<file path="src/rtl/uart_tx_ctrl.sv">
// UART transmit frame sequencer: start bit, LSB-first data, optional parity bit, stop bit.
// One bit per clk. All outputs are registered. Requests are taken only in IDLE; requests seen while busy are dropped.
module uart_tx_ctrl #(
  parameter int DATA_WIDTH = 8
) (
  input  logic                  clk,
  input  logic                  reset,
  input  logic [DATA_WIDTH-1:0] data_in,
  input  logic                  data_valid_in,
  input  logic                  par_en_in,
  input  logic                  par_type_in,
  input  logic                  par_bit_in,
  output logic [DATA_WIDTH-1:0] par_data_out,
  output logic                  par_type_out,
  output logic                  par_data_valid_out,
  output logic                  tx_out,
  output logic                  busy_out,
  output logic                  done_out
);

  localparam int CW = $clog2(DATA_WIDTH + 1);
  localparam logic [CW-1:0] LAST = CW'(DATA_WIDTH - 1);

  typedef enum logic [2:0] {IDLE, START, DATA, PARITY, STOP} state_t;

  state_t                state_q, state_d;
  logic [DATA_WIDTH-1:0] shift_q, shift_d;
  logic [CW-1:0]         cnt_q, cnt_d;
  logic                  par_en_q, par_en_d;
  logic [DATA_WIDTH-1:0] par_data_d;
  logic                  par_type_d, par_vld_d;
  logic                  tx_d, busy_d, done_d;

  always_ff @(posedge clk or posedge reset) begin
    if (reset) begin
      state_q            <= IDLE;
      shift_q            <= '0;
      cnt_q              <= '0;
      par_en_q           <= 1'b0;
      par_data_out       <= '0;
      par_type_out       <= 1'b0;
      par_data_valid_out <= 1'b0;
      tx_out             <= 1'b1;
      busy_out           <= 1'b0;
      done_out           <= 1'b0;
    end else begin
      state_q            <= state_d;
      shift_q            <= shift_d;
      cnt_q              <= cnt_d;
      par_en_q           <= par_en_d;
      par_data_out       <= par_data_d;
      par_type_out       <= par_type_d;
      par_data_valid_out <= par_vld_d;
      tx_out             <= tx_d;
      busy_out           <= busy_d;
      done_out           <= done_d;
    end
  end

  // Each branch computes the outputs for the state being entered, so the
  // registered outputs line up with the state they belong to.
  always_comb begin
    state_d    = state_q;
    shift_d    = shift_q;
    cnt_d      = cnt_q;
    par_en_d   = par_en_q;
    par_data_d = par_data_out;
    par_type_d = par_type_out;
    par_vld_d  = 1'b0;
    tx_d       = 1'b1;
    busy_d     = 1'b0;
    done_d     = 1'b0;
    case (state_q)
      IDLE: begin
        if (data_valid_in) begin
          shift_d    = data_in;
          par_data_d = data_in;
          par_type_d = par_type_in;
          par_en_d   = par_en_in;
          par_vld_d  = 1'b1;
          state_d    = START;
          tx_d       = 1'b0;
          busy_d     = 1'b1;
        end
      end
      START: begin
        state_d = DATA;
        cnt_d   = '0;
        tx_d    = shift_q[0];
        shift_d = shift_q >> 1;
        busy_d  = 1'b1;
      end
      DATA: begin
        busy_d = 1'b1;
        if (cnt_q == LAST) begin
          cnt_d = '0;
          if (par_en_q) begin
            state_d = PARITY;
            tx_d    = par_bit_in;
          end else begin
            state_d = STOP;
            done_d  = 1'b1;
          end
        end else begin
          cnt_d   = cnt_q + CW'(1);
          tx_d    = shift_q[0];
          shift_d = shift_q >> 1;
        end
      end
      PARITY: begin
        state_d = STOP;
        busy_d  = 1'b1;
        done_d  = 1'b1;
      end
      STOP: begin
        state_d = IDLE;
      end
      default: begin
        state_d = IDLE;
      end
    endcase
  end

endmodule

</file>
<file path="config.mk">
export PLATFORM = asap7
export DESIGN_NAME = uart_tx_ctrl
export DESIGN_NICKNAME = d
export VERILOG_FILES = /design/src/rtl/uart_tx_ctrl.sv
export SDC_FILE = /design/constraint.sdc
export NUM_CORES = 1
export LEC_CHECK = 0
export BUFFER_PORTS_ARGS = -buffer_cell BUFx4_ASAP7_75t_R
export CORE_MARGIN = 2
export CORE_UTILIZATION = 25
export CORNER = TC
export CTS_CLUSTER_SIZE = 16
export DETAILED_ROUTE_END_ITERATION = 6
export GPL_TIMING_DRIVEN = 0
export PLACE_DENSITY_LB_ADDON = 0.25
export SLEW_MARGIN = 10
export SYNTH_ARGS = -nofsm -noshare
export SYNTH_HDL_FRONTEND = slang
export SYNTH_SLANG_ARGS = --single-unit
</file>
<file path="constraint.sdc">
# times in ps, capacitances in fF
create_clock -name clk -period 295 [get_ports clk]
set_input_delay 14.75 -clock clk [delete_from_list [all_inputs] [get_ports clk]]
set_output_delay 14.75 -clock clk [all_outputs]
set_load 2 [all_outputs]
</file>
<file path="asap7_excerpts/config.mk">
# Some lines of asap7/config.mk
# The design's config.mk overrides what is set with ?=.
export DONT_USE_CELLS          = *x1p*_ASAP7* *xp*_ASAP7*
export DONT_USE_CELLS          += SDF* ICG*
export IO_PLACER_H             ?= M4
export IO_PLACER_V             ?= M5
export MIN_ROUTING_LAYER       ?= M2
export MIN_CLK_ROUTING_LAYER   ?= M4
export MAX_ROUTING_LAYER       ?= M7
</file>
<file path="asap7_excerpts/tech.lef">
# Some lines of asap7/lef/asap7_tech_1x_201209.lef
LAYER M2
  TYPE ROUTING ;
  DIRECTION HORIZONTAL ;
  WIDTH 0.018 ;
  PITCH 0.045 0.036 ;
END M2
LAYER M3
  TYPE ROUTING ;
  DIRECTION VERTICAL ;
  PITCH 0.036 ;
  WIDTH 0.018 ;
END M3
LAYER M4
  TYPE ROUTING ;
  DIRECTION HORIZONTAL ;
  PITCH 0.048 ;
  WIDTH 0.024 ;
END M4
LAYER M5
  TYPE ROUTING ;
  DIRECTION VERTICAL ;
  PITCH 0.048 ;
  WIDTH 0.024 ;
END M5
LAYER M6
  TYPE ROUTING ;
  DIRECTION HORIZONTAL ;
  PITCH 0.064 ;
  WIDTH 0.032 ;
END M6
LAYER M7
  TYPE ROUTING ;
  DIRECTION VERTICAL ;
  PITCH 0.064 ;
  WIDTH 0.032 ;
  TYPE ROUTING ;
  DIRECTION VERTICAL ;
END M7
# Some lines of asap7/lef/asap7sc7p5t_28_R_1x_220121a.lef
SITE asap7sc7p5t
  CLASS CORE ;
  SIZE 0.054 BY 0.270 ;
END asap7sc7p5t
</file>
<file path="asap7_excerpts/setRC.tcl">
# Some lines of asap7/setRC.tcl
# Resistance in kohm and capacitance in fF, per um of wire. Final timing uses extracted values instead.
set_layer_rc -layer M2 -resistance 4.62311E-02 -capacitance 1.84542E-01
set_layer_rc -layer M3 -resistance 3.63251E-02 -capacitance 1.53955E-01
set_layer_rc -layer M4 -resistance 2.03083E-02 -capacitance 1.89434E-01
set_layer_rc -layer M5 -resistance 1.93005E-02 -capacitance 1.71593E-01
set_layer_rc -layer M6 -resistance 1.18619E-02 -capacitance 1.76146E-01
set_layer_rc -layer M7 -resistance 1.25311E-02 -capacitance 1.47030E-01
set_wire_rc -signal -resistance 3.23151E-02 -capacitance 1.73323E-01
set_wire_rc -clock -resistance 5.13971E-02 -capacitance 1.44549E-01
</file>
<file path="asap7_excerpts/cells.lib">
/* An excerpt, not the whole library; the values are those that the flow read. Cells: for some kinds
   of gate, the type with the most instances after synthesis. Some cells of the worst setup path
   after layout are included. Delay tables are given for some arcs of that path. Where several
   tables fit an arc's edges, the slowest sets its delay; tables that set no delay on this path are
   left out. Units and nominal conditions, the same in each file, are given once. Everything else is
   left out. */
/* asap7/lib/NLDM/asap7sc7p5t_AO_RVT_TT_nldm_211120.lib.gz */
library (asap7sc7p5t_AO_RVT_TT_nldm_211120) {
  delay_model : table_lookup;
  capacitive_load_unit (1,ff);
  leakage_power_unit : "1pW";
  time_unit : "1ps";
  voltage_unit : "1V";
  nom_temperature : 25;
  nom_voltage : 0.7;
  operating_conditions (PVT_0P7V_25C) {
    process : 1;
    temperature : 25;
    voltage : 0.7;
  }
  cell (AO21x1_ASAP7_75t_R) {
    area : 0.08748;
    leakage_power () {
      value : 121.333;
    }
    pin (Y) {
      direction : output;
      function : "(A1 * A2) + (B)";
    }
    pin (A1) {
      direction : input;
      capacitance : 0.556025;
      rise_capacitance : 0.556025;
      fall_capacitance : 0.547479;
    }
    pin (A2) {
      direction : input;
      capacitance : 0.57002;
      rise_capacitance : 0.57002;
      fall_capacitance : 0.56961;
    }
    pin (B) {
      direction : input;
      capacitance : 0.570737;
      rise_capacitance : 0.56451;
      fall_capacitance : 0.570737;
    }
  }
}
/* asap7/lib/NLDM/asap7sc7p5t_INVBUF_RVT_TT_nldm_220122.lib.gz */
library (asap7sc7p5t_INVBUF_RVT_TT_nldm_211120) {
  lu_table_template (delay_template_7x7_x1) {
    variable_1 : input_net_transition;
    variable_2 : total_output_net_capacitance;
  }
  cell (BUFx6f_ASAP7_75t_R) {
    area : 0.1458;
    pin (Y) {
      direction : output;
      function : "A";
      timing () {
        related_pin : "A";
        timing_sense : positive_unate;
        timing_type : combinational;
        cell_fall (delay_template_7x7_x1) {
          index_1 ("5, 10, 20, 40, 80, 160, 320");
          index_2 ("2.88, 5.76, 11.52, 23.04, 46.08, 92.16, 184.32");
          values ( \
            "15.8558, 18.1043, 21.8641, 28.5753, 41.4033, 66.7055, 117.228", \
            "17.6858, 19.9362, 23.7036, 30.4251, 43.2495, 68.5685, 119.083", \
            "21.2604, 23.4789, 27.2467, 33.9522, 46.7578, 72.028, 122.543", \
            "27.2737, 29.6023, 33.501, 40.2615, 53.0502, 78.4474, 128.971", \
            "35.5785, 38.1133, 42.1747, 49.1103, 61.9839, 87.2891, 137.748", \
            "46.8189, 49.6562, 54.0969, 61.3466, 74.2953, 99.6163, 150.213", \
            "62.2754, 65.5446, 70.569, 78.3292, 91.6669, 116.761, 167" \
          );
        }
      }
    }
    pin (A) {
      direction : input;
      capacitance : 1.20287;
      rise_capacitance : 1.20169;
      fall_capacitance : 1.20287;
    }
  }
  cell (INVx1_ASAP7_75t_R) {
    area : 0.04374;
    leakage_power () {
      value : 51.1588;
    }
    pin (Y) {
      direction : output;
      function : "!A";
    }
    pin (A) {
      direction : input;
      capacitance : 0.619928;
      rise_capacitance : 0.619928;
      fall_capacitance : 0.619647;
    }
  }
}
/* asap7/lib/NLDM/asap7sc7p5t_OA_RVT_TT_nldm_211120.lib.gz */
library (asap7sc7p5t_OA_RVT_TT_nldm_211120) {
  lu_table_template (delay_template_7x7_x1) {
    variable_1 : input_net_transition;
    variable_2 : total_output_net_capacitance;
  }
  cell (OA211x2_ASAP7_75t_R) {
    area : 0.11664;
    pin (Y) {
      direction : output;
      function : "(A1 * B * C) + (A2 * B * C)";
      timing () {
        related_pin : "C";
        timing_sense : positive_unate;
        timing_type : combinational;
        when : "(A1 * A2 * B)";
        cell_fall (delay_template_7x7_x1) {
          index_1 ("5, 10, 20, 40, 80, 160, 320");
          index_2 ("1.44, 2.88, 5.76, 11.52, 23.04, 46.08, 92.16");
          values ( \
            "37.0058, 41.0607, 47.5157, 58.1901, 77.7215, 115.512, 190.652", \
            "38.6479, 42.7264, 49.1665, 59.8445, 79.4002, 117.215, 192.336", \
            "42.104, 46.1781, 52.5883, 63.3702, 82.926, 120.724, 195.861", \
            "49.774, 53.8421, 60.2916, 71.0875, 90.6308, 128.458, 203.58", \
            "64.0913, 68.2256, 74.6866, 85.4773, 104.973, 142.811, 217.838", \
            "86.499, 91.0953, 98.195, 109.334, 129.061, 166.855, 241.953", \
            "118.42, 123.889, 131.769, 143.737, 163.894, 201.632, 276.585" \
          );
        }
      }
    }
    pin (A1) {
      direction : input;
      capacitance : 0.488092;
      rise_capacitance : 0.483123;
      fall_capacitance : 0.488092;
    }
    pin (A2) {
      direction : input;
      capacitance : 0.516908;
      rise_capacitance : 0.516651;
      fall_capacitance : 0.516908;
    }
    pin (B) {
      direction : input;
      capacitance : 0.393812;
      rise_capacitance : 0.393812;
      fall_capacitance : 0.387549;
    }
    pin (C) {
      direction : input;
      capacitance : 0.404454;
      rise_capacitance : 0.404454;
      fall_capacitance : 0.395856;
    }
  }
}
/* asap7/lib/NLDM/asap7sc7p5t_SEQ_RVT_TT_nldm_220123.lib */
library (asap7sc7p5t_SEQ_RVT_TT_nldm_220123) {
  lu_table_template (delay_template_7x7) {
    variable_1 : input_net_transition;
    variable_2 : total_output_net_capacitance;
  }
  cell (DFFASRHQNx1_ASAP7_75t_R) {
    area : 0.37908;
    leakage_power () {
      value : 288.555;
    }
    pin (QN) {
      direction : output;
      function : "IQN";
      timing () {
        related_pin : "CLK";
        timing_sense : non_unate;
        timing_type : rising_edge;
        cell_rise (delay_template_7x7) {
          index_1 ("5, 10, 20, 40, 80, 160, 320");
          index_2 ("0.72, 1.44, 2.88, 5.76, 11.52, 23.04, 46.08");
          values ( \
            "51.286, 56.4726, 65.0016, 79.1087, 103.387, 149.391, 240.437", \
            "53.0107, 58.1956, 66.7304, 80.8384, 105.117, 151.12, 242.151", \
            "56.3661, 61.5683, 70.0939, 84.197, 108.496, 154.343, 245.679", \
            "61.9452, 67.1315, 75.668, 89.7751, 114.05, 160.054, 251.087", \
            "69.8395, 75.034, 83.5705, 97.6775, 121.97, 167.944, 259.157", \
            "80.5917, 85.7686, 94.3048, 108.414, 132.658, 178.637, 269.669", \
            "94.6007, 99.7828, 108.309, 122.414, 146.703, 192.672, 283.54" \
          );
        }
      }
    }
    pin (CLK) {
      direction : input;
      capacitance : 0.462899;
      rise_capacitance : 0.462899;
      fall_capacitance : 0.461096;
    }
    pin (D) {
      direction : input;
      capacitance : 0.561679;
      rise_capacitance : 0.561679;
      fall_capacitance : 0.558755;
    }
    pin (RESETN) {
      direction : input;
      capacitance : 0.73979;
      rise_capacitance : 0.73979;
      fall_capacitance : 0.737324;
    }
    pin (SETN) {
      direction : input;
      capacitance : 1.07945;
      rise_capacitance : 1.07724;
      fall_capacitance : 1.07945;
    }
    ff (IQN,IQNN) {
      clear : "!SETN";
      clocked_on : "CLK";
      next_state : "!D";
      preset : "!RESETN";
    }
  }
}
</file>
Cells and area after synthesis, for the excerpt's cell types
{"lib_cell": "INVx1", "n": 30, "area_um2": 1.312}
{"lib_cell": "DFFASRHQNx1", "n": 29, "area_um2": 10.993}
{"lib_cell": "AO21x1", "n": 22, "area_um2": 1.925}
{"lib_cell": "OA211x2", "n": 3, "area_um2": 0.350}
{"lib_cell": "BUFx6f", "n": 2, "area_um2": 0.292}
{"lib_cell": "other types (20)", "n": 68, "area_um2": 6.648}
{"lib_cell": "total", "n": 154, "area_um2": 21.520}

Cell delays on the worst setup path of the routed design
With extracted wires. A load is pins plus wire; the timer also models wire resistance, so a delay can differ from the table's value at that load.
{"block": "layout_path_start", "kind": "register to register", "launch_clock_arrival_ps": 48.9}
{"lib_cell": "DFFASRHQNx1", "pins": "CLK->QN", "edges": "rise->rise", "wire_delay_in_ps": 0.0, "input_slew_ps": 26.7, "load_cap_fF": 5.54, "arc_delay_ps": 84.5}
{"lib_cell": "INVx1", "pins": "A->Y", "edges": "rise->fall", "wire_delay_in_ps": 1.1, "input_slew_ps": 63.5, "load_cap_fF": 4.55, "arc_delay_ps": 36.7}
{"lib_cell": "OA211x2", "pins": "C->Y", "edges": "fall->fall", "wire_delay_in_ps": 0.2, "input_slew_ps": 46.3, "load_cap_fF": 1.29, "arc_delay_ps": 51.6}
{"lib_cell": "BUFx6f", "pins": "A->Y", "edges": "fall->fall", "wire_delay_in_ps": 0.1, "input_slew_ps": 15.0, "load_cap_fF": 7.92, "arc_delay_ps": 22.8}
{"lib_cell": "NOR2x2", "pins": "A->Y", "edges": "fall->rise", "wire_delay_in_ps": 0.7, "input_slew_ps": 14.5, "load_cap_fF": 7.72, "arc_delay_ps": 24.3}
{"lib_cell": "OA21x2", "pins": "A1->Y", "edges": "rise->rise", "wire_delay_in_ps": 0.9, "input_slew_ps": 40.5, "load_cap_fF": 0.80, "arc_delay_ps": 29.9}
{"block": "layout_path_end", "arrival_time_ps": 301.7, "required_ps": 327.9, "setup_slack_ps": 26.1}

==> results by group <==
Run status
  • Outcome: finished, final reports clean

GRT
  • GR Util All Layers: 0.0320
  • Largest net degree at the start of global routing: 30
  • Vias in the first global route: 1,461
  • First-pass GRT wire length: 721 um
  • Total gr overflow: 0

Clock network
  • Root Driver: BUFx2
  • CTS H-tree lvls: 2
  • TritonCTS Buffers: 5
  • # resized after CTS: 0
  • Later-pin clock latency in the skew report: 50 ps
  • Clock Sink Count: 29
  • Clock-pin slew on the worst setup and hold paths: ~27 ps
  • Clock buffer depth: 2
  • CTS tree: built

Critical path
  • CP Launch Type: flip-flop
  • Worst Setup Path Type: flip-flop to flip-flop
  • Crit path buffers/inverters: 2
  • CP max stage delay: 85 ps
  • CP max stage cell: DFFASRHQNx1
  • Crit path cell chain: INVx1, OA211x2, BUFx6f, NOR2x2, OA21x2
  • Worst setup EP type: flip-flop
  • Kind of cell adding the most delay to the critical path: flip-flops
  • WP data required: 328 ps
  • Critical Path AT: between 300 and 400 ps
  • CP max FO: 9

Die
  • Chip Height: 13.3 um
  • Core Region: 81.8 um^2
  • DIE WIDTH: 13.3 um
  • Die Area: 176 um^2
  • # IOs: 27
  • Row cnt: 33
  • Initial core utilization: 0.263

Synth
  • Sequential share of the synthesized area: 0.511
  • Synthesized area per cell: 0.140 um^2
  • Synth cell types: 25
  • Top post-synthesis cells by area: DFFASRHQNx1, AO21x1, OA21x2, INVx1, OR3x1
  • Top cell type's share of synthesized area: 0.511
  • Synthesized flop and latch total: 29
  • Ys Warns: 1
  • Gate Count Post-Synth: 154
  • Largest area contributor in the netlist: DFFASRHQNx1
  • Mapped Area: 21.5 um^2

Placement
  • Dpl cells: 274
  • IO Port Bufs: 26
  • Post-DP HPWL: 324 um
  • GP Congestion: 0.537

Routing
  • Drt first pass iters: 2
  • Drt drc: 0
  • Vias: 1,530
  • M2 Routed Length: 197 um
  • Routed wl M3: roughly 200 um
  • Drt wl/cell: 1.56 um
  • 1st-iter DRT viols: 29
  • M4 wire length: 35 um
  • Vias per cell: 5.26
  • Post-route ant nets: 0
  • Final wirelength: 453 um

Finish
  • P&R area growth vs syn: 32.7%
  • Non-filler cells, final: ~290
  • Fraction of layout cells with a size suffix above 1: 0.364
  • Leading cell type in the layout, fill and taps excluded: INVx1
  • FILL cells: 432
  • N_diodes: 0
  • Commonest non-fill, non-tap cells in the layout: INVx1, DFFASRHQNx1, TIEHIx1
  • Net count reported at finish: around 240
  • Core Util, Final: 0.349

Timing
  • Slew headroom: 0.203
  • Final setup fails: 0
  • Slew @ Worst Pin: 255 ps
  • Post-route minimum period: around 270 ps
  • Fin Setup TNS: 0 ps
  • Final Hold Vio Count: 0
  • Layout Skew: 3.74 ps
  • RSZ-0062 raised after global routing: false
  • Fmax achieved: 3.72 GHz
  • Crit share post-route: 0.911
  • Final Max Slew Viols: 0

Power
  • Cell Pwr Density: 23,800 nW/um^2
  • VDD IR-drop max: 3.82 mV
  • Pleak: 18.7 nW
  • Total Power: 0.680 mW

Job
  • Max-cap violations: 0

Worst hold path
  • Worst min-delay path class: input pin to flip-flop
-- cells in the mapped netlist --
cell type,count
AND3x1,8
OA211x2,3
TIEHIx1,1
OR3x1,10
OR4x1,1
AO21x2,2
NOR2x2,1
OAI21x1,3
XOR2x2,1
DFFASRHQNx1,29
NOR3x1,1
OA21x2,17
BUFx6f,2
NAND2x1,4
NOR2x1,2
INVx1,30
AO21x1,22
AND5x1,1
BUFx2,4
AND2x2,6
OR2x2,1
NAND3x1,1
BUFx3,1
AOI21x1,2
AND2x4,1
-- state kept, by name, indices dropped and copies added (netlist names) --
| signal | cells |
|---|---|
| par_data_out | 8 |
| par_type_out | 1 |
| busy_out | 1 |
| done_out | 1 |
| par_data_valid_out | 1 |
| cnt_q | 4 |
| tx_out | 1 |
| shift_q | 8 |
| state_q | 3 |
| par_en_q | 1 |
-- path summary, 6_finish.rpt --
check,cells after the start,to,from,slack (ps)
min in group asynchronous,2,busy_out$_DFF_PP0_,reset,30
setup reg to reg,5,shift_q[4]$_DFFE_PP0P_,state_q[1]$_DFFE_PP0P_,26
hold / removal,3,par_type_out$_DFFE_PP0P_,par_type_in,8
hold reg to reg,2,shift_q[2]$_DFFE_PP0P_,shift_q[2]$_DFFE_PP0P_,67
max in group asynchronous,2,tx_out$_DFF_PP1_,reset,169
setup / recovery,5,shift_q[4]$_DFFE_PP0P_,state_q[1]$_DFFE_PP0P_,26
-- cells by family after synthesis --
group / Yosys count / share of synthesized area
AO/OA/AOI/OAI: 49 / 0.223
AND/OR/NAND/NOR: 37 / 0.165
buffers and inverters: 37 / 0.0921
flip-flops: 29 / 0.511
XOR/XNOR: 1 / 0.00745
other: 1 / 0.00203
-- cell type report --
cell class	count	area (um^2)	share of cell area
clock buffers	8	0.583	0.0204
inverters	30	1.31	0.0459
plain buffers	7	0.671	0.0235
tie cells	29	1.27	0.0444
repair buffers	35	3.31	0.116
multi-input cells	87	8.50	0.298
well taps	66	1.92	0.0674
flip-flops and latches	29	11.0	0.385
-- layer usage --
layer / global-route usage / share of wire / up-vias
M1: - / - / 611
M2: 0.0706 / 0.43 / 826
M3: 0.0580 / 0.44 / 71
M4: 0.0146 / 0.077 / 20
M5: 0.0143 / 0.049 / 2
M6: 0 / 0 / 0
M7: 0 / 0 / -
-- stage by stage --
step                instance area [um^2]  setup WS [ps]  hold WS, ps
detailed placement                  27.3           32.4         49.5
CTS                                 28.6           26.9         5.36
finish                              28.6           26.1         8.04
floorplan                           22.7           54.2         22.8
global placement                    27.3           33.6         49.5
global route                        28.6           17.7         2.98
-- worst min-delay path: stages --
cell,delay [ps]
BUFx2,15
BUFx4,24
OA21x2,23
-- timing repair --
action	in CTS	in global routing
setup buffers	0	0
hold endpoints to repair	10	0
endpoints found under the setup margin	0	0
hold buffers	9	0
-- power by group --
part	switching (mW)	internal (mW)	total (mW)
logic	0.187	0.210	0.397
clock network	0.0383	0.0271	0.0654
registers	0.0271	0.191	0.218
Note: power is estimated with default switching activity, not from simulation.
